Note: the PDK is modified. The flow below ran on ASAP7 with modified .lib files, in which the cells' delays, pin capacitances and power were randomly rescaled. The results are therefore not those of the original ASAP7. The other PDK files (.lef, .gds, wire RC) are unchanged.

--- src/rtl/player_draw_engine.sv ---
// Player box pixel engine: erases, moves and repaints an 8x8 box by issuing one VGA pixel write per cycle.
// Optional PLAYER_WRAP_EN: moves wrap around the screen edges instead of clamping.
module player_draw_engine #(
    parameter int         BOX_W     = 8,
    parameter int         BOX_H     = 8,
    parameter int         STEP      = 4,
    parameter int         X_INIT    = 76,
    parameter int         Y_INIT    = 56,
    parameter logic [2:0] FG_COLOUR = 3'b100,
    parameter logic [2:0] BG_COLOUR = 3'b000
) (
    input  logic       clk,
    input  logic       reset,
    input  logic [3:0] STATE,
    output logic       doneDrawing,
    output logic [7:0] x,
    output logic [6:0] y,
    output logic [2:0] colour,
    output logic       plot
);
    localparam logic [3:0] CMD_HOLD    = 4'b0000;
    localparam logic [3:0] CMD_PREHOLD = 4'b0100;
    localparam logic [3:0] CMD_CLEAR   = 4'b0001;
    localparam logic [3:0] CMD_RIGHT   = 4'b0010;
    localparam logic [3:0] CMD_LEFT    = 4'b0011;
    localparam logic [3:0] CMD_DOWN    = 4'b0110;
    localparam logic [3:0] CMD_UP      = 4'b0111;
    localparam logic [3:0] CMD_DRAW    = 4'b0101;

    localparam int         CXW    = (BOX_W > 1) ? $clog2(BOX_W) : 1;
    localparam int         CYW    = (BOX_H > 1) ? $clog2(BOX_H) : 1;
    localparam logic [8:0] X_MAX  = 9'(160 - BOX_W);
    localparam logic [7:0] Y_MAX  = 8'(120 - BOX_H);
    localparam logic [8:0] STEP_X = 9'(STEP);
    localparam logic [7:0] STEP_Y = 8'(STEP);

    typedef enum logic [1:0] {IDLE, ERASE, PAINT, DONE} phase_t;

    phase_t           phase, phase_nxt;
    logic [7:0]       px, px_nxt;
    logic [6:0]       py, py_nxt;
    logic [8:0]       x_sum;
    logic [7:0]       y_sum;
    logic [CXW-1:0]   cx;
    logic [CYW-1:0]   cy;
    logic [3:0]       done_op;
    logic             scan_last;
    logic             ready, start_erase, start_paint, is_move, is_idle;

    assign ready       = (phase == IDLE) || (phase == DONE);
    assign start_erase = ready && (STATE == CMD_CLEAR) && (done_op != CMD_CLEAR);
    assign start_paint = ready && (STATE == CMD_DRAW) && (done_op != CMD_DRAW);
    assign is_move     = (STATE == CMD_RIGHT) || (STATE == CMD_LEFT) ||
                         (STATE == CMD_DOWN)  || (STATE == CMD_UP);
    assign is_idle     = (STATE == CMD_HOLD) || (STATE == CMD_PREHOLD);

    // Compared against the live command so a stale acknowledge never leaks into the next request.
    assign doneDrawing = (phase == DONE) && (done_op == STATE);

    always_comb begin
        phase_nxt = phase;
        case (phase)
            IDLE, DONE: begin
                if (start_erase)      phase_nxt = ERASE;
                else if (start_paint) phase_nxt = PAINT;
                else if (is_idle)     phase_nxt = IDLE;
            end
            ERASE, PAINT: begin
                if (scan_last) phase_nxt = DONE;
            end
            default: phase_nxt = IDLE;
        endcase
    end

    always_comb begin
        px_nxt = px;
        py_nxt = py;
        x_sum  = {1'b0, px} + STEP_X;
        y_sum  = {1'b0, py} + STEP_Y;
        case (STATE)
`ifdef PLAYER_WRAP_EN
            CMD_RIGHT: px_nxt = (x_sum > X_MAX) ? 8'd0 : x_sum[7:0];
            CMD_LEFT:  px_nxt = ({1'b0, px} >= STEP_X) ? 8'({1'b0, px} - STEP_X) : X_MAX[7:0];
            CMD_DOWN:  py_nxt = (y_sum > Y_MAX) ? 7'd0 : y_sum[6:0];
            CMD_UP:    py_nxt = ({1'b0, py} >= STEP_Y) ? 7'({1'b0, py} - STEP_Y) : Y_MAX[6:0];
`else
            CMD_RIGHT: px_nxt = (x_sum > X_MAX) ? X_MAX[7:0] : x_sum[7:0];
            CMD_LEFT:  px_nxt = ({1'b0, px} >= STEP_X) ? 8'({1'b0, px} - STEP_X) : 8'd0;
            CMD_DOWN:  py_nxt = (y_sum > Y_MAX) ? Y_MAX[6:0] : y_sum[6:0];
            CMD_UP:    py_nxt = ({1'b0, py} >= STEP_Y) ? 7'({1'b0, py} - STEP_Y) : 7'd0;
`endif
            default: ;
        endcase
    end

    always_ff @(posedge clk or posedge reset) begin
        if (reset) phase <= IDLE;
        else       phase <= phase_nxt;
    end

    always_ff @(posedge clk or posedge reset) begin
        if (reset) begin
            px        <= 8'(X_INIT);
            py        <= 7'(Y_INIT);
            cx        <= '0;
            cy        <= '0;
            done_op   <= CMD_HOLD;
            scan_last <= 1'b0;
            plot      <= 1'b0;
            x         <= '0;
            y         <= '0;
            colour    <= '0;
        end else begin
            plot <= 1'b0;
            if (ready) begin
                if (start_erase || start_paint) begin
                    cx        <= '0;
                    cy        <= '0;
                    scan_last <= 1'b0;
                end else if (is_move) begin
                    px <= px_nxt;
                    py <= py_nxt;
                end else if (is_idle) begin
                    done_op <= CMD_HOLD;
                end
            end else if (scan_last) begin
                // One spare cycle after the last pixel keeps plot and doneDrawing disjoint.
                done_op <= (phase == ERASE) ? CMD_CLEAR : CMD_DRAW;
            end else begin
                plot   <= 1'b1;
                x      <= px + 8'(cx);
                y      <= py + 7'(cy);
                colour <= (phase == ERASE) ? BG_COLOUR : FG_COLOUR;
                if (cx == CXW'(BOX_W - 1)) begin
                    cx <= '0;
                    if (cy == CYW'(BOX_H - 1)) scan_last <= 1'b1;
                    else                       cy <= cy + 1'b1;
                end else begin
                    cx <= cx + 1'b1;
                end
            end
        end
    end
endmodule

--- config.mk ---
export PLATFORM = asap7
export DESIGN_NAME = player_draw_engine
export DESIGN_NICKNAME = d
export VERILOG_FILES = /design/src/rtl/player_draw_engine.sv
export SDC_FILE = /design/constraint.sdc
export NUM_CORES = 1
export LEC_CHECK = 0
export ABC_AREA = 1
export BC_NLDM_LIB_FILES = /design/modified/asap7sc7p5t_AO_RVT_FF_nldm_211120.lib /design/modified/asap7sc7p5t_INVBUF_RVT_FF_nldm_220122.lib /design/modified/asap7sc7p5t_OA_RVT_FF_nldm_211120.lib /design/modified/asap7sc7p5t_SIMPLE_RVT_FF_nldm_211120.lib /design/modified/asap7sc7p5t_SEQ_RVT_FF_nldm_220123.lib
export BUFFER_PORTS_ARGS = -buffer_cell BUFx2_ASAP7_75t_R
export CAP_MARGIN = 20
export CORE_MARGIN = 2
export CORE_UTILIZATION = 60
export CORNER = BC
export DETAILED_ROUTE_END_ITERATION = 10
export PLACE_DENSITY = 0.86
export SYNTH_ARGS = -nofsm -noshare
export SYNTH_HDL_FRONTEND = slang
export SYNTH_SLANG_ARGS = --single-unit
--- constraint.sdc ---
# times in ps, capacitances in fF
create_clock -name clk -period 285 [get_ports clk]
set_input_delay 57 -clock clk [delete_from_list [all_inputs] [get_ports clk]]
set_output_delay 57 -clock clk [all_outputs]
set_load 5 [all_outputs]
--- asap7_excerpts/config.mk ---
# Excerpt of asap7/config.mk
# A value set with ?= is a default, which the design's own settings replace.
export DONT_USE_CELLS          = *x1p*_ASAP7* *xp*_ASAP7*
export DONT_USE_CELLS          += SDF* ICG*
export IO_PLACER_H             ?= M4
export IO_PLACER_V             ?= M5
export PLACE_DENSITY ?= 0.60
export MIN_ROUTING_LAYER       ?= M2
export MIN_CLK_ROUTING_LAYER   ?= M4
export MAX_ROUTING_LAYER       ?= M7
--- asap7_excerpts/tech.lef ---
# Excerpt of asap7/lef/asap7_tech_1x_201209.lef
LAYER M1
  TYPE ROUTING ;
  DIRECTION VERTICAL ;
  PITCH 0.036 ;
  WIDTH 0.018 ;
END M1
LAYER M2
  TYPE ROUTING ;
  DIRECTION HORIZONTAL ;
  WIDTH 0.018 ;
  PITCH 0.045 0.036 ;
END M2
LAYER M3
  TYPE ROUTING ;
  DIRECTION VERTICAL ;
  PITCH 0.036 ;
  WIDTH 0.018 ;
END M3
LAYER M4
  TYPE ROUTING ;
  DIRECTION HORIZONTAL ;
  PITCH 0.048 ;
  WIDTH 0.024 ;
END M4
LAYER M5
  TYPE ROUTING ;
  DIRECTION VERTICAL ;
  PITCH 0.048 ;
  WIDTH 0.024 ;
END M5
LAYER M6
  TYPE ROUTING ;
  DIRECTION HORIZONTAL ;
  PITCH 0.064 ;
  WIDTH 0.032 ;
END M6
LAYER M7
  TYPE ROUTING ;
  DIRECTION VERTICAL ;
  PITCH 0.064 ;
  WIDTH 0.032 ;
  TYPE ROUTING ;
  DIRECTION VERTICAL ;
END M7
# Excerpt of asap7/lef/asap7sc7p5t_28_R_1x_220121a.lef
SITE asap7sc7p5t
  CLASS CORE ;
  SIZE 0.054 BY 0.270 ;
END asap7sc7p5t
--- asap7_excerpts/setRC.tcl ---
# Excerpt of asap7/setRC.tcl
# kohm/um and fF/um, for estimates until the routed wires are extracted.
set_layer_rc -layer M2 -resistance 4.62311E-02 -capacitance 1.84542E-01
set_layer_rc -layer M3 -resistance 3.63251E-02 -capacitance 1.53955E-01
set_layer_rc -layer M4 -resistance 2.03083E-02 -capacitance 1.89434E-01
set_layer_rc -layer M5 -resistance 1.93005E-02 -capacitance 1.71593E-01
set_layer_rc -layer M6 -resistance 1.18619E-02 -capacitance 1.76146E-01
set_layer_rc -layer M7 -resistance 1.25311E-02 -capacitance 1.47030E-01
set_wire_rc -signal -resistance 3.23151E-02 -capacitance 1.73323E-01
set_wire_rc -clock -resistance 5.13971E-02 -capacitance 1.44549E-01
--- asap7_excerpts/modified/cells.lib ---
/* Modified .lib (not the original ASAP7 values) */
/* Excerpt of the modified library that the flow read. It holds, for a selection of cell families,
   the type with the most total area after synthesis of run 1. It also covers part of the worst
   setup path after synthesis of run 1. Some of that path's arcs have their delay table, with only
   the index points near the path's slews and loads. Further tables are examples, with their first
   few index points only. All files have the units and conditions of the first. Other cells,
   attributes and tables are omitted. */
/* /design/modified/asap7sc7p5t_AO_RVT_FF_nldm_211120.lib (modified) */
library (asap7sc7p5t_AO_RVT_FF_nldm_211120) {
  delay_model : table_lookup;
  capacitive_load_unit (1,ff);
  leakage_power_unit : "1pW";
  time_unit : "1ps";
  voltage_unit : "1V";
  input_threshold_pct_fall : 50;
  input_threshold_pct_rise : 50;
  nom_voltage : 0.77;
  output_threshold_pct_fall : 50;
  output_threshold_pct_rise : 50;
  slew_lower_threshold_pct_fall : 10;
  slew_lower_threshold_pct_rise : 10;
  slew_upper_threshold_pct_fall : 90;
  slew_upper_threshold_pct_rise : 90;
  lu_table_template (delay_template_7x7_x1) {
    variable_1 : input_net_transition;
    variable_2 : total_output_net_capacitance;
  }
  cell (AO21x1_ASAP7_75t_R) {
    area : 0.08748;
    leakage_power () {
      value : 53.3098;
    }
    pin (Y) {
      direction : output;
      function : "(A1 * A2) + (B)";
      max_capacitance : 46.08;
      timing () {
        related_pin : "A1";
        timing_sense : positive_unate;
        timing_type : combinational;
        cell_rise (delay_template_7x7_x1) {
          index_1 ("5, 10");
          index_2 ("0.72, 1.44, 2.88");
          values ( \
            "14.3974, 17.0535, 21.8108", \
            "15.4226, 18.0829, 22.834" \
          );
        }
      }
    }
    pin (A1) {
      direction : input;
      capacitance : 0.861811;
    }
    pin (A2) {
      direction : input;
      capacitance : 0.8815;
    }
    pin (B) {
      direction : input;
      capacitance : 0.881904;
    }
  }
}
/* /design/modified/asap7sc7p5t_INVBUF_RVT_FF_nldm_220122.lib (modified) */
library (asap7sc7p5t_INVBUF_RVT_FF_nldm_211120) {
  lu_table_template (delay_template_7x7_x1) {
    variable_1 : input_net_transition;
    variable_2 : total_output_net_capacitance;
  }
  power_lut_template (power_template_7x7_x1) {
    variable_1 : input_transition_time;
    variable_2 : total_output_net_capacitance;
  }
  cell (BUFx6f_ASAP7_75t_R) {
    area : 0.1458;
    leakage_power () {
      value : 125.246;
    }
    pin (Y) {
      direction : output;
      function : "A";
      max_capacitance : 184.32;
      timing () {
        related_pin : "A";
        timing_sense : positive_unate;
        timing_type : combinational;
        cell_rise (delay_template_7x7_x1) {
          index_1 ("5, 10");
          index_2 ("2.88, 5.76, 11.52");
          values ( \
            "13.0801, 15.0676, 18.5045", \
            "14.9236, 16.901, 20.308" \
          );
        }
      }
    }
    pin (A) {
      direction : input;
      capacitance : 1.53313;
    }
  }
  cell (INVx1_ASAP7_75t_R) {
    area : 0.04374;
    leakage_power () {
      value : 28.3761;
    }
    pin (Y) {
      direction : output;
      function : "!A";
      max_capacitance : 46.08;
      internal_power () {
        related_pin : "A";
        rise_power (power_template_7x7_x1) {
          index_1 ("5, 10, 20");
          index_2 ("0.72, 1.44");
          values ( \
            "0.134258, 0.138273", \
            "0.129267, 0.131684", \
            "0.131011, 0.131955" \
          );
        }
      }
    }
    pin (A) {
      direction : input;
      capacitance : 0.683716;
    }
  }
  cell (INVx3_ASAP7_75t_R) {
    area : 0.0729;
    pin (Y) {
      direction : output;
      function : "!A";
      max_capacitance : 92.16;
      timing () {
        related_pin : "A";
        timing_sense : negative_unate;
        timing_type : combinational;
        cell_rise (delay_template_7x7_x1) {
          index_1 ("10, 20, 40");
          index_2 ("1.44, 2.88, 5.76");
          values ( \
            "5.13716, 6.73684, 9.25662", \
            "6.71717, 8.80777, 12.1132", \
            "8.9021, 11.7747, 16.2226" \
          );
        }
      }
    }
    pin (A) {
      direction : input;
      capacitance : 1.95945;
    }
  }
}
/* /design/modified/asap7sc7p5t_OA_RVT_FF_nldm_211120.lib (modified) */
library (asap7sc7p5t_OA_RVT_FF_nldm_211120) {
  lu_table_template (delay_template_7x7_x1) {
    variable_1 : input_net_transition;
    variable_2 : total_output_net_capacitance;
  }
  cell (OAI21x1_ASAP7_75t_R) {
    area : 0.11664;
    leakage_power () {
      value : 38.4613;
    }
    pin (Y) {
      direction : output;
      function : "(!A1 * !A2) + (!B)";
      max_capacitance : 46.08;
      timing () {
        related_pin : "A2";
        timing_sense : negative_unate;
        timing_type : combinational;
        cell_rise (delay_template_7x7_x1) {
          index_1 ("5, 10, 20");
          index_2 ("0.72, 1.44");
          values ( \
            "9.75679, 12.1605", \
            "11.2601, 13.6979", \
            "13.5965, 16.3812" \
          );
        }
      }
    }
    pin (A1) {
      direction : input;
      capacitance : 1.26399;
    }
    pin (A2) {
      direction : input;
      capacitance : 1.1005;
    }
    pin (B) {
      direction : input;
      capacitance : 1.40647;
    }
  }
}
/* /design/modified/asap7sc7p5t_SIMPLE_RVT_FF_nldm_211120.lib (modified) */
library (asap7sc7p5t_SIMPLE_RVT_FF_nldm_250407) {
  lu_table_template (delay_template_7x7) {
    variable_1 : input_net_transition;
    variable_2 : total_output_net_capacitance;
  }
  power_lut_template (power_template_7x7) {
    variable_1 : input_transition_time;
    variable_2 : total_output_net_capacitance;
  }
  cell (AND2x2_ASAP7_75t_R) {
    area : 0.08748;
    pin (Y) {
      direction : output;
      function : "(A * B)";
      max_capacitance : 92.16;
      timing () {
        related_pin : "A";
        timing_sense : positive_unate;
        timing_type : combinational;
        cell_rise (delay_template_7x7) {
          index_1 ("10, 20, 40");
          index_2 ("1.44, 2.88");
          values ( \
            "18.9223, 21.9568", \
            "21.0354, 24.0859", \
            "24.0744, 27.1852" \
          );
        }
      }
    }
    pin (A) {
      direction : input;
      capacitance : 0.644701;
    }
    pin (B) {
      direction : input;
      capacitance : 0.657793;
    }
  }
  cell (AND3x1_ASAP7_75t_R) {
    area : 0.08748;
    cell_leakage_power : 52.2307;
    leakage_power () {
      value : 52.2307;
    }
    pin (Y) {
      direction : output;
      function : "(A * B * C)";
      max_capacitance : 46.08;
    }
    pin (A) {
      direction : input;
      capacitance : 0.744787;
    }
    pin (B) {
      direction : input;
      capacitance : 0.69819;
    }
    pin (C) {
      direction : input;
      capacitance : 0.735775;
    }
  }
  cell (NAND2x1_ASAP7_75t_R) {
    area : 0.08748;
    cell_leakage_power : 40.8928;
    leakage_power () {
      value : 40.8928;
    }
    pin (Y) {
      direction : output;
      function : "(!A) + (!B)";
      max_capacitance : 46.08;
    }
    pin (A) {
      direction : input;
      capacitance : 1.54294;
    }
    pin (B) {
      direction : input;
      capacitance : 1.54519;
    }
  }
  cell (NAND2x2_ASAP7_75t_R) {
    area : 0.1458;
    pin (Y) {
      direction : output;
      function : "(!A) + (!B)";
      max_capacitance : 92.16;
      timing () {
        related_pin : "B";
        timing_sense : negative_unate;
        timing_type : combinational;
        cell_rise (delay_template_7x7) {
          index_1 ("40, 80, 160");
          index_2 ("1.44, 2.88, 5.76, 11.52");
          values ( \
            "18.5896, 23.6021, 31.6687, 44.3042", \
            "25.401, 32.0137, 42.605, 59.2097", \
            "35.933, 44.4745, 58.5287, 80.4955" \
          );
        }
      }
    }
    pin (A) {
      direction : input;
      capacitance : 3.0017;
    }
    pin (B) {
      direction : input;
      capacitance : 3.17712;
    }
  }
  cell (NOR2x1_ASAP7_75t_R) {
    area : 0.08748;
    cell_leakage_power : 22.9365;
    leakage_power () {
      value : 22.9365;
    }
    pin (Y) {
      direction : output;
      function : "(!A * !B)";
      max_capacitance : 46.08;
      internal_power () {
        related_pin : "B";
        rise_power (power_template_7x7) {
          index_1 ("5, 10, 20");
          index_2 ("0.72, 1.44, 2.88");
          values ( \
            "0.60026, 0.614132, 0.625289", \
            "0.584837, 0.596341, 0.611502", \
            "0.582112, 0.587949, 0.597617" \
          );
        }
      }
    }
    pin (A) {
      direction : input;
      capacitance : 1.1657;
    }
    pin (B) {
      direction : input;
      capacitance : 1.18148;
    }
  }
  cell (NOR2x2_ASAP7_75t_R) {
    area : 0.1458;
    pin (Y) {
      direction : output;
      function : "(!A * !B)";
      max_capacitance : 92.16;
      timing () {
        related_pin : "B";
        timing_sense : negative_unate;
        timing_type : combinational;
        cell_rise (delay_template_7x7) {
          index_1 ("10, 20, 40");
          index_2 ("1.44, 2.88, 5.76");
          values ( \
            "7.03153, 9.00474, 12.5999", \
            "8.70207, 11.3158, 15.5476", \
            "10.9438, 14.332, 19.8716" \
          );
        }
      }
    }
    pin (A) {
      direction : input;
      capacitance : 2.25589;
    }
    pin (B) {
      direction : input;
      capacitance : 2.38244;
    }
  }
  cell (TIEHIx1_ASAP7_75t_R) {
    area : 0.04374;
    cell_leakage_power : 0.363235;
    leakage_power () {
      value : 0.363235;
    }
    pin (H) {
      direction : output;
      function : "1";
    }
  }
  cell (XOR2x2_ASAP7_75t_R) {
    area : 0.16038;
    cell_leakage_power : 89.9004;
    leakage_power () {
      value : 89.9004;
    }
    pin (Y) {
      direction : output;
      function : "(A * !B) + (!A * B)";
      max_capacitance : 92.16;
      timing () {
        related_pin : "A";
        timing_sense : non_unate;
        timing_type : combinational;
        cell_rise (delay_template_7x7) {
          index_1 ("5, 10, 20");
          index_2 ("1.44, 2.88, 5.76");
          values ( \
            "22.5321, 25.0538, 29.3465", \
            "23.9633, 26.4891, 30.781", \
            "26.4525, 28.9804, 33.2749" \
          );
        }
      }
    }
    pin (A) {
      direction : input;
      capacitance : 0.975909;
    }
    pin (B) {
      direction : input;
      capacitance : 1.06011;
    }
  }
}
/* /design/modified/asap7sc7p5t_SEQ_RVT_FF_nldm_220123.lib (modified) */
library (asap7sc7p5t_SEQ_RVT_FF_nldm_220123) {
  lu_table_template (delay_template_7x7) {
    variable_1 : input_net_transition;
    variable_2 : total_output_net_capacitance;
  }
  power_lut_template (passive_power_template_7x1) {
    variable_1 : input_transition_time;
  }
  cell (DFFASRHQNx1_ASAP7_75t_R) {
    area : 0.37908;
    leakage_power () {
      value : 102.962;
    }
    pin (QN) {
      direction : output;
      function : "IQN";
      max_capacitance : 46.08;
      timing () {
        related_pin : "CLK";
        timing_sense : non_unate;
        timing_type : rising_edge;
        cell_fall (delay_template_7x7) {
          index_1 ("5, 10, 20");
          index_2 ("5.76, 11.52, 23.04");
          values ( \
            "71.0513, 90.6264, 125.57", \
            "72.9854, 92.5597, 127.473", \
            "76.5198, 96.0907, 130.997" \
          );
        }
      }
    }
    pin (CLK) {
      direction : input;
      capacitance : 0.52831;
      internal_power () {
        when : "(!D * !RESETN * !SETN * !QN)";
        rise_power (passive_power_template_7x1) {
          index_1 ("5, 10, 20");
          values ( \
            "0.51513, 0.507676, 0.500457" \
          );
        }
      }
    }
    pin (D) {
      direction : input;
      capacitance : 0.6546;
    }
    pin (RESETN) {
      direction : input;
      capacitance : 0.843054;
    }
    pin (SETN) {
      direction : input;
      capacitance : 1.22268;
    }
    ff (IQN,IQNN) {
      clear : "!SETN";
      clocked_on : "CLK";
      next_state : "!D";
      preset : "!RESETN";
    }
  }
}
# results with the modified .lib
* Word-level counts from Yosys, hierarchy flattened
Cells that the tools add are included.
** Word-level totals
- Output and inout port bits :: 20
- Word-level logic and storage cells :: 108
- Flip-flop bits (word level) :: 47
- Input port bits :: 6
** Operators by class
- Order comparisons :: 4
- Reduce and logical (&&, ||, !) cells :: 26
- Bitwise logic cells :: 3
- Add/sub/neg operators :: 8
- Equality and inequality tests :: 23
- Mux-type cells :: 33
** Operators with widths (count)
- $mux W3 :: 10
- $mux W4 :: 5
- $eq A4 B3 Y1 const B :: 4
- $mux W8 :: 2
- $pmux W8 S2 :: 1
- $reduce_and A4 Y1 :: 4
- $mux W7 :: 2
- $pmux W7 S2 :: 1
- $add A8 B3 Y9 const B :: 1
- $gt A9 B8 Y1 const B :: 1
- $add A7 B3 Y8 const B :: 1
- $add A8 B3 Y8 :: 1
- $eq A4 B2 Y1 const B :: 2
- $ge A8 B3 Y1 const B :: 1
- $gt A8 B7 Y1 const B :: 1
- $mux W2 :: 4
- $ne A2 B2 Y1 const B :: 4
- $reduce_bool A2 Y1 :: 4
- $sub A8 B3 Y8 const B :: 1
- $add A7 B3 Y7 :: 1
- $ge A7 B3 Y1 const B :: 1
- $mux W1 :: 7
- $sub A7 B3 Y7 const B :: 1
- $add A3 B1 Y3 const B :: 2
- other kinds (17) :: 35

* Logic depth before layout (Yosys ltp)
Gate-level depths: netlist of run 1.
- Depth after elaboration :: 7
- Gate-level depth with buffers :: 11
- Depth with buffers taken out :: 11

* Least setup slack after synthesis of run 1
Ideal clock, no wire load.
- Path type :: register to register
- Start :: register px[3]
- End :: register px[5]
- Library setup time :: 19.5 ps
- Data required time :: 265.5 ps
- Cell stages (with the launch flop) :: 9
- Clock period less this slack :: 220.2 ps
- Slack :: 64.8 ps
- Path buffers :: 0
- Arrival time :: 200.7 ps
- Path through :: DFFASRHQNx1 -> NAND2x2 -> NOR3x1 -> INVx3 -> NOR2x1 -> NOR2x2 -> AND2x2 -> NOR2x1 -> OAI21x1
** Between the ends
- Longest elaborated chain between the ends :: 4
- Elaborated cells between the ends (all ways) :: 7
- Those cells by class :: 2 x add/sub; 2 x order compare; 3 x mux
** Ends and longest elaborated chain
- start: declaration :: RTL line 40 : logic [7:0] px, px_nxt;
- start signal: assignment :: RTL line 103 : px <= 8'(X_INIT);
- start signal: assignment :: RTL line 121 : px <= px_nxt;
- $add A8 B3 Y9 :: RTL line 78 : x_sum = {1'b0, px} + STEP_X;
- $gt A9 B8 Y1 :: RTL line 87 : CMD_RIGHT: px_nxt = (x_sum > X_MAX) ? X_MAX[7:0] : x_sum[7:0];
- $mux W8 :: RTL line 87
- $pmux W8 S2 * :: RTL line 80 : case (STATE)
Mark *: on every way between the ends. The rest lies on a longest branch, timed or not.
A chain may end at the register's enable or synchronous reset.

* Worst setup path after layout of run 1
- Start :: register done_op[0]
- End :: output port doneDrawing
** Between the ends
- Longest elaborated chain between the ends :: 2
** Ends and longest elaborated chain
- start: declaration :: RTL line 46 : logic [3:0] done_op;
- start signal: assignment :: RTL line 128 : done_op <= (phase == ERASE) ? CMD_CLEAR : CMD_DRAW;
- $eq A4 B4 Y1 :: RTL line 58 : assign doneDrawing = (phase == DONE) && (done_op == STATE);
- $logic_and A1 B1 Y1 :: RTL line 58
- end: declaration :: RTL line 15 : output logic doneDrawing,
No other way between the ends.

* Use of the excerpt's cells after synthesis of run 1
** Instances and area
- DFFASRHQNx1 :: count 39, total area 14.784 um^2
- NOR2x1 :: count 75, total area 6.561 um^2
- INVx1 :: count 70, total area 3.062 um^2
- AO21x1 :: count 22, total area 1.925 um^2
- XOR2x2 :: count 12, total area 1.925 um^2
- OAI21x1 :: count 15, total area 1.750 um^2
- AND3x1 :: count 18, total area 1.575 um^2
- NOR2x2 :: count 7, total area 1.021 um^2
- BUFx6f :: count 5, total area 0.729 um^2
- NAND2x1 :: count 6, total area 0.525 um^2
- AND2x2 :: count 5, total area 0.437 um^2
- INVx3 :: count 4, total area 0.292 um^2
- NAND2x2 :: count 1, total area 0.146 um^2
- TIEHIx1 :: count 1, total area 0.044 um^2
- types not in the excerpt (14) :: count 50, total area 6.153 um^2
- total :: count 330, total area 40.926 um^2

* Slew, load and delay along the worst setup path after synthesis of run 1
Ideal clock, no wire load.
** Start of the path
- Path type :: register to register
- Launch clock arrival :: 0.0 ps
** Arcs
- DFFASRHQNx1 :: pins CLK->QN, edges rise->fall, input slew 0.0 ps, output load 6.53 fF, cell delay 71.7 ps
- NAND2x2 :: pins B->Y, edges fall->rise, input slew 55.4 ps, output load 4.41 fF, cell delay 31.6 ps
- NOR3x1 :: pins A->Y, edges rise->fall, input slew 36.9 ps, output load 3.68 fF, cell delay 21.4 ps
- INVx3 :: pins A->Y, edges fall->rise, input slew 28.8 ps, output load 4.17 fF, cell delay 11.8 ps
- NOR2x1 :: pins B->Y, edges rise->fall, input slew 14.4 ps, output load 2.38 fF, cell delay 11.8 ps
- NOR2x2 :: pins B->Y, edges fall->rise, input slew 19.3 ps, output load 4.47 fF, cell delay 13.5 ps
- AND2x2 :: pins A->Y, edges rise->rise, input slew 18.0 ps, output load 1.18 fF, cell delay 20.1 ps
- NOR2x1 :: pins B->Y, edges rise->fall, input slew 9.5 ps, output load 1.10 fF, cell delay 7.5 ps
- OAI21x1 :: pins A2->Y, edges fall->rise, input slew 10.8 ps, output load 0.65 fF, cell delay 11.2 ps
** End of the path
- Arrival time :: 200.7 ps
- Data required time :: 265.5 ps
- Slack :: 64.8 ps

# results with the modified .lib
==> results.ini, run 1 <==
[critical_path]
cp_slowest_stage_delay_ps=76
worst_ep_arrival_time_ps=215
crit_family=flip-flops
crit_path_cell_trace=XOR2x2 -> AND5x1 -> BUFx2
slowest_stage=DFFASRHQNx1
cp_data_required_time_ps=228
startpoint_type=flop
crit_fanout=4
crit_buf_inv=1
cp-end-kind=output pin
critPathKind=reg -> out

[grt]
grt_max_degree=24
gr-total-overflow=0
grt_pass1_wl_um=1150
grt_pass1_vias=2575
grt_use_total_pct=5.66

[placed_design]
detailed_place_hpwl_um=569
port_buffers=23
post_dp_cell_area_um2=45.6
place.gp.congestion=0.582

[routing]
wire_per_inst_um=1.50
first_pass_iters=4
drtIter0Drc=55
via_per_inst=5.91
final_antenna_net_count=0
dr_total_vias=2693
routed_wl_um=682
drc_errors=0

[pwr]
ir_drop_uv=9800
leakage_nw=12.8
p_per_area_nw_per_um2=38000

[clocking]
cts_max_level=2
cts_max_path_buffers=2
root_buffer=BUFx2
cts_buffers=5
cts_tree=done
clk_latency_ps=49
cts.sinks=39
path_clk_slew_ps=36
cts_setup_buffers=0
cts_hold_buf=0
cts_resized=0

[yosys]
seq_area_frac_synth_pct=36.1
synthCells=330
avgSynthCellArea_um2=0.124
ys_seq_elements=39
yosys_warnings=1
syn_area_um2=40.9
yosys.cell_types.count=28

[run_status]
status=complete, no violations

[finish]
final_nets=403
syn2layout_area_growth_pct=12.8
stdcell_area_um2=46.2
num-fill-cells=361
drive_above_1_share_pct=20.4
antenna_cells=0

[sta]
rsz0062_at_grt=no
setup_tns_ps=0
maxSlewViolCount=0
hold_violations=0
finClkSkew_ps=5.01
period_needed_ps=272
slew_headroom_pct=51.1
finalCritPeriodShare_pct=95.6
tightest_slew_ps=157
fmax_ghz=3.67
setup_viol=0

[job]
cap_violations=0

[die]
die_area_um2=150
rows=29
core_area_um2=63.8
top_level_ports=26
start_util_pct=64.1
die_height_um=12.3
die_w_um=12.3

[hold_path]
hold_class=in -> async

[cells by family (layout without fill, tap and decap cells)]
logic type / count (synthesis) / in the layout / synth area share [%]
AND/OR/NAND/NOR: 126 / 126 / 30.5
AO/OA/AOI/OAI: 61 / 61 / 16.1
buffers and inverters: 88 / 117 / 11.5
flip-flops: 39 / 39 / 36.1
other: 2 / 41 / 0.214
XOR/XNOR: 14 / 14 / 5.52
[final timing paths]
path / startpoint / to / slack [ps] / cells after the start
max: done_op[0] / doneDrawing / 13 / 3
min: reset / y[0] / 32 / 2
max reg2reg: phase[1] / px[4] / 27 / 7
min reg2reg: x[6] / x[6] / 52 / 1
max in group asynchronous: reset / py[6] / 170 / 3
min in group clk: STATE[2] / phase[1] / 51 / 5
[area by class of cell]
type,instances,area (µm²),share of cell area (%)
inverters,78,3.59,7.77
tie cells,41,1.79,3.89
flip-flops and latches,39,14.8,32.0
multi-input cells,201,21.3,46.2
repair buffers,31,2.38,5.15
clock inverters,3,0.233,0.505
well taps,58,1.69,3.66
clock buffers,5,0.365,0.790
[stage by stage]
step	util, %	power [mW]	std cells	setup WS (ps)	hold WS [ps]
floorplan	-	1.59	369	64.8	49.3
global placement	71.4	1.65	448	41.9	50.9
detailed placement	71.4	1.66	448	36.6	53.2
CTS	72.3	1.76	456	12.1	32.1
global route	72.3	1.81	456	6.10	30.6
finish	72.3	1.76	456	12.6	31.6
[flip-flops by register name, indices dropped and copies added, names as in the netlist]
signal and cells:
colour 1, y 7, scan_last 1, py 5, x 8, cx 3
cy 3, px 6, phase 2, done_op 2, plot 1
[metal layers]
metal | share of wire [%] | up-vias | wire length [µm] | track usage (%)
M1 | - | 1093 | - | -
M2 | 40 | 1480 | 270 | 12.7
M3 | 50 | 108 | 340 | 11.6
M4 | 8.8 | 12 | 60 | 2.12
M5 | 1.5 | 0 | 10 | 0.981
M6 | 0 | 0 | 0 | 0
M7 | 0 | - | 0 | 0
[synthesized netlist by cell type]
| library cell | count | area, µm² |
|---|---|---|
| OAI22x1 | 4 | 0.583 |
| AO21x1 | 22 | 1.92 |
| TIEHIx1 | 1 | 0.0437 |
| OA21x2 | 7 | 0.714 |
| XOR2x2 | 12 | 1.92 |
| AO22x1 | 2 | 0.262 |
| XNOR2x1 | 1 | 0.175 |
| DFFASRHQNx1 | 39 | 14.8 |
| AND3x1 | 18 | 1.57 |
| OAI21x1 | 15 | 1.75 |
| NAND2x2 | 1 | 0.146 |
| AOI211x1 | 1 | 0.175 |
| AOI21x1 | 9 | 1.05 |
| BUFx2 | 4 | 0.292 |
| AND2x2 | 5 | 0.437 |
| AO22x2 | 1 | 0.146 |
| INVx1 | 70 | 3.06 |
| BUFx4f | 1 | 0.117 |
| AND5x1 | 1 | 0.117 |
| NOR2x1 | 75 | 6.56 |
| NOR2x2 | 7 | 1.02 |
| NOR3x1 | 13 | 2.08 |
| XNOR2x2 | 1 | 0.160 |
| TIELOx1 | 1 | 0.0437 |
| NAND2x1 | 6 | 0.525 |
| INVx3 | 4 | 0.292 |
| BUFx6f | 5 | 0.729 |
| INVx2 | 4 | 0.233 |
[power breakdown]
part	total [mW]	switching (mW)	internal, mW
logic	1.04	0.667	0.374
clock network	0.102	0.0770	0.0253
registers	0.613	0.107	0.506
[cell usage in the layout, fill, tap and decap left out]
cell	instances
NOR2x1	75
INVx1	70
DFFASRHQNx1	39
TIEHIx1	39
BUFx2	28
AO21x1	22
AND3x1	18
OAI21x1	15
NOR3x1	13
XOR2x2	12
AOI21x1	9
BUFx3	8
NOR2x2	7
OA21x2	7
INVx3	6
NAND2x1	6
AND2x2	5
OAI22x1	4
INVx2	4
AO22x1	2
TIELOx1	2
XNOR2x1	1
NAND2x2	1
AO22x2	1
AOI211x1	1
XNOR2x2	1
AND5x1	1
INVx4	1
Note: power is estimated with default switching activity, not from simulation.
==> run 2: changes to the inputs <==
==> constraint.sdc (replaced) <==
# times in ps, capacitances in fF
create_clock -name clk -period 285 [get_ports clk]
set_input_delay 14.25 -clock clk [delete_from_list [all_inputs] [get_ports clk]]
set_output_delay 14.25 -clock clk [all_outputs]
set_load 5 [all_outputs]
# results with the modified .lib
==> results.ini, run 2 (synthesis results as in run 1) <==
[run_status]
status=complete, no violations

[routing]
drtIter0Drc=57  ; +3.6%
drc_errors=0  ; unchanged
routed_wl_um=669  ; -1.9%
wire_per_inst_um=1.47  ; -1.7%
dr_total_vias=2707  ; +0.52%
via_per_inst=5.95  ; +0.74%
first_pass_iters=2  ; -2
final_antenna_net_count=0  ; unchanged

[finish]
syn2layout_area_growth_pct=13.1
mostFrequentLayoutCells=NOR2x1, INVx1, DFFASRHQNx1, TIEHIx1, BUFx2
final_common_cell=NOR2x1
drive_above_1_share_pct=20.2  ; -0.20 points
largestRegisters=x: 8 flops, y: 7 flops, px: 6 flops
stdcell_area_um2=46.3  ; +0.32%
antenna_cells=0  ; unchanged
final_nets=402  ; -0.25%
regMostFlops=x
largest_reg_flops=8  ; unchanged

[pwr]
p_per_area_nw_per_um2=38400  ; +0.93%
ir_drop_uv=8590  ; -12%
p_total_mw=1.78  ; +1.3%
leakage_nw=12.8  ; +0.29%

[clocking]
cts.sinks=39  ; unchanged
root_buffer=BUFx2
path_clk_slew_ps=34  ; about the same
clk_latency_ps=49  ; about the same
cts_max_path_buffers=2  ; unchanged
cts_setup_buffers=0  ; unchanged
cts_hold_buf=1  ; +1
cts_buffers=5  ; unchanged
cts_max_level=2  ; unchanged
cts_tree=done
cts_resized=0  ; unchanged

[die]
rows=29  ; unchanged
die_w_um=12.3  ; unchanged
die_area_um2=150  ; unchanged
top_level_ports=26  ; unchanged
die_height_um=12.3  ; unchanged
core_area_um2=63.8  ; unchanged
start_util_pct=64.1  ; unchanged

[sta]
setup_tns_ps=0  ; unchanged
maxSlewViolCount=0  ; unchanged
setup_viol=0  ; unchanged
hold_violations=0  ; unchanged
rsz0062_at_grt=no
period_needed_ps=267  ; -5.32 ps
finClkSkew_ps=4.77  ; -0.246 ps
fmax_ghz=3.74  ; +2.0%
tightest_slew_ps=182  ; +25.5 ps
finalCritPeriodShare_pct=93.7  ; -1.9 points
slew_headroom_pct=43.1  ; -8.0 points
holdWs_ps=7.11  ; -24.5 ps

[hold_path]
worstHoldStart=STATE[0]
hold_class=in -> reg
min_to=py[6]
holdPathStages=5

[critical_path]
r2r_setup_slack_ps=18  ; -10 ps
cp_data_required_time_ps=318  ; +90 ps
r2r.worst_path.cells=9  ; +2
worst_ep_arrival_time_ps=301  ; +85 ps
cp-end-kind=flop
r2r_end=px[6]
startpoint_type=flop
crit_fanout=11  ; +7
critPathKind=reg -> reg
reg2reg_from=phase[0]
startpoint=phase[0]

[grt]
gr-total-overflow=0  ; unchanged
grt_pass1_wl_um=1160  ; +0.52%
grt_use_total_pct=5.69  ; +0.029 points
grt_max_degree=29  ; +21%
grt_pass1_vias=2459  ; -4.5%

[placed_design]
post_dp_cell_area_um2=45.4  ; -0.38%
place.gp.congestion=0.560  ; -3.8%
port_buffers=23  ; unchanged
detailed_place_hpwl_um=543  ; -4.5%

[job]
cap_violations=0  ; unchanged

[run 2: per-layer routing]
layer,up-vias,global-route usage (%),routed length (µm)
M3,125,11.2,329
M7,-,0,0
M5,0,1.06,11
M2,1477,13.4,262
M4,13,1.91,65
M1,1092,-,-
M6,0,0,0
[run 2: worst max-delay path: stages, from the launching register on]
cell         delay [ps]
DFFASRHQNx1          77
XNOR2x1              42
INVx2                33
NOR2x1               29
INVx3                16
NOR3x1               16
AOI21x1              12
NOR2x1               11
NOR2x1                7
INVx1                 6
[run 2: where the power goes]
group          total (mW)  internal [mW]  switching, mW
combinational        1.03          0.372          0.662
sequential          0.615          0.506          0.109
clock               0.129         0.0539         0.0750
[run 2: worst max-delay path by stage]
stage / cells past startpoint / endpoint
2_1_floorplan: 8 / px[5]
3_3_place_gp: 9 / px[6]
3_5_place_dp: 9 / px[6]
4_1_cts: 9 / px[6]
5_1_grt: 9 / px[6]
6_report: 9 / px[6]
[run 2: final cells by class]
cell class / count / area (µm²)
clock buffers: 7 / 0.773
multi-input cells: 201 / 21.3
repair buffers: 30 / 2.27
fillers: 359 / 17.5
inverters: 78 / 3.59
well taps: 58 / 1.69
clock inverters: 1 / 0.0729
tie cells: 41 / 1.79
flip-flops and latches: 39 / 14.8
[run 2: stage by stage]
step	util, %	instances	setup slack, ps
global route	72.5	455	9.77
floorplan	-	369	64.8
CTS	72.5	455	20.6
global placement	71.1	446	32.5
detailed placement	71.1	446	25.3
finish	72.5	455	17.9
==> run 3: changes to the inputs <==
--- a/config.mk
+++ b/config.mk
@@ -10,10 +10,10 @@
 export BUFFER_PORTS_ARGS = -buffer_cell BUFx2_ASAP7_75t_R
 export CAP_MARGIN = 20
 export CORE_MARGIN = 2
-export CORE_UTILIZATION = 60
+export CORE_UTILIZATION = 39
 export CORNER = BC
 export DETAILED_ROUTE_END_ITERATION = 10
-export PLACE_DENSITY = 0.86
+export PLACE_DENSITY = 0.62
 export SYNTH_ARGS = -nofsm -noshare
 export SYNTH_HDL_FRONTEND = slang
 export SYNTH_SLANG_ARGS = --single-unit
# results with the modified .lib
==> results.ini, run 3 (synthesis results as in run 1) <==
[clocking]
root_buffer=BUFx2
cts_buffers=5  ; unchanged
cts_max_path_buffers=2  ; unchanged
cts_resized=0  ; unchanged
path_clk_slew_ps=31  ; -4 ps
cts_max_level=2  ; unchanged
clk_latency_ps=48  ; about the same
cts.sinks=39  ; unchanged
cts_tree=done

[critical_path]
r2r_end=px[6]
crit_fanout=11  ; unchanged
critPathKind=reg -> reg
r2r.worst_path.cells=9  ; unchanged
startpoint=phase[0]
worst_ep_arrival_time_ps=293  ; -8 ps
reg2reg_from=phase[0]
cp-end-kind=flop
cp_data_required_time_ps=319  ; about the same
r2r_setup_slack_ps=26  ; +8 ps
crit_end=px[6]
startpoint_type=flop

[die]
die_w_um=14.2  ; +16%
die_area_um2=203  ; +35%
start_util_pct=40.4  ; -24 points
die_height_um=14.2  ; +16%
core_area_um2=101  ; +59%
top_level_ports=26  ; unchanged
rows=37  ; +28%

[routing]
first_pass_iters=3  ; +1
final_antenna_net_count=0  ; unchanged
wl_m3_um=333  ; +1.2%
routed_wl_um=686  ; +2.5%
top_layer=M5
via_per_inst=5.55  ; -6.7%
drc_errors=0  ; unchanged
m2_length_um=287  ; +9.5%
wl_m4_um=47  ; -28%
wire_per_inst_um=1.46  ; -0.52%
dr_total_vias=2604  ; -3.8%
drtIter0Drc=31  ; -46%

[sta]
tightest_slew_ps=154  ; -28.3 ps
fmax_ghz=3.86  ; +3.2%
period_needed_ps=259  ; -8.22 ps
hold_violations=0  ; unchanged
holdWs_ps=5.83  ; -1.29 ps
finClkSkew_ps=5.45  ; +0.684 ps
slew_headroom_pct=52.0  ; +8.9 points
rsz0062_at_grt=no
setup_tns_ps=0  ; unchanged
maxSlewViolCount=0  ; unchanged
finalCritPeriodShare_pct=90.8  ; -2.9 points
setup_viol=0  ; unchanged

[job]
cap_violations=0  ; unchanged

[pwr]
leakage_nw=12.6  ; -1.6%
p_per_area_nw_per_um2=37400  ; -2.6%
p_total_mw=1.73  ; -2.5%
ir_drop_uv=10800  ; +26%

[finish]
largestRegisters=x: 8 flops, y: 7 flops, px: 6 flops
antenna_cells=0  ; unchanged
syn2layout_area_growth_pct=13.3
largest_reg_flops=8  ; unchanged
mostFrequentLayoutCells=NOR2x1, INVx1, DFFASRHQNx1, TIEHIx1, BUFx2
final_common_cell=NOR2x1
num-fill-cells=554  ; +54%
final_nets=402  ; unchanged
drive_above_1_share_pct=19.7  ; -0.40 points
regMostFlops=x

[placed_design]
port_buffers=23  ; unchanged
place.gp.congestion=0.570  ; +1.9%
detailed_place_hpwl_um=557  ; +2.5%

[grt]
grt_pass1_wl_um=1150  ; -0.26%
grt_use_total_pct=4.33  ; -1.4 points
grt_pass1_vias=2486  ; +1.1%
gr-total-overflow=0  ; unchanged
grt_max_degree=25  ; -14%

[run_status]
status=complete, no violations

[hold_path]
hold_class=in -> async

## run 3: cell types whose count changed in the layout (fill, tap and decap cells not counted), sizes merged
cell / change
INV: -1
BUF: -1
## run 3: area by class of cell
| type | instances | area (µm²) | area share [%] |
|---|---|---|---|
| clock buffer | 6 | 0.437 | 0.943 |
| timing repair buffer | 30 | 2.27 | 4.91 |
| tie | 41 | 1.79 | 3.87 |
| inverter | 78 | 3.59 | 7.74 |
| sequential | 39 | 14.8 | 31.9 |
| tap | 74 | 2.16 | 4.65 |
| multi-input combinational | 201 | 21.3 | 46.0 |
## run 3: how the worst min path moves through the flow
stage	slack (ps)	endpoint	startpoint	cells after the start
6_report	6	y[3]	reset	3
5_1_grt	8	y[2]	reset	3
4_1_cts	7	y[2]	reset	3
3_5_place_dp	50	y[2]	reset	2
3_3_place_gp	50	y[3]	reset	2
2_1_floorplan	35	py[6]	STATE[0]	4
## run 3: per-stage QoR
stage / std cells / instance area (µm²) / setup WS, ps / util [%]
detailed placement: 462 / 45.9 / 29.7 / 45.2
global placement: 462 / 45.9 / 34.0 / 45.2
CTS: 469 / 46.4 / 26.5 / 45.7
global route: 469 / 46.4 / 13.7 / 45.7
floorplan: 369 / 42.6 / 64.8 / -
finish: 469 / 46.4 / 26.1 / 45.7
## run 3: where the power goes
group	switching [mW]	total (mW)	internal, mW
Clock	0.0659	0.0890	0.0231
Sequential	0.107	0.613	0.506
Combinational	0.661	1.03	0.371
Total	0.834	1.73	0.899
## run 3: critical path: stages (launching register included)
cell         delay, ps
DFFASRHQNx1         76
XNOR2x1             40
INVx2               33
NOR2x1              28
INVx3               16
NOR3x1              16
AOI21x1             11
NOR2x1              10
NOR2x1               7
INVx1                6
## run 3: timing repair
action / 4_1_cts / 5_1_grt
hold buffers: 1 / 0
setup endpoints to repair: 0 / 0
setup buffers: 0 / 0
hold endpoints to repair: 17 / 0
## run 3: per-layer routing
layer	global-route usage, %	up-vias
M1	-	1089
M2	9.88	1413
M3	8.62	85
M4	1.52	17
M5	1.05	0
M6	0	0
M7	0	-
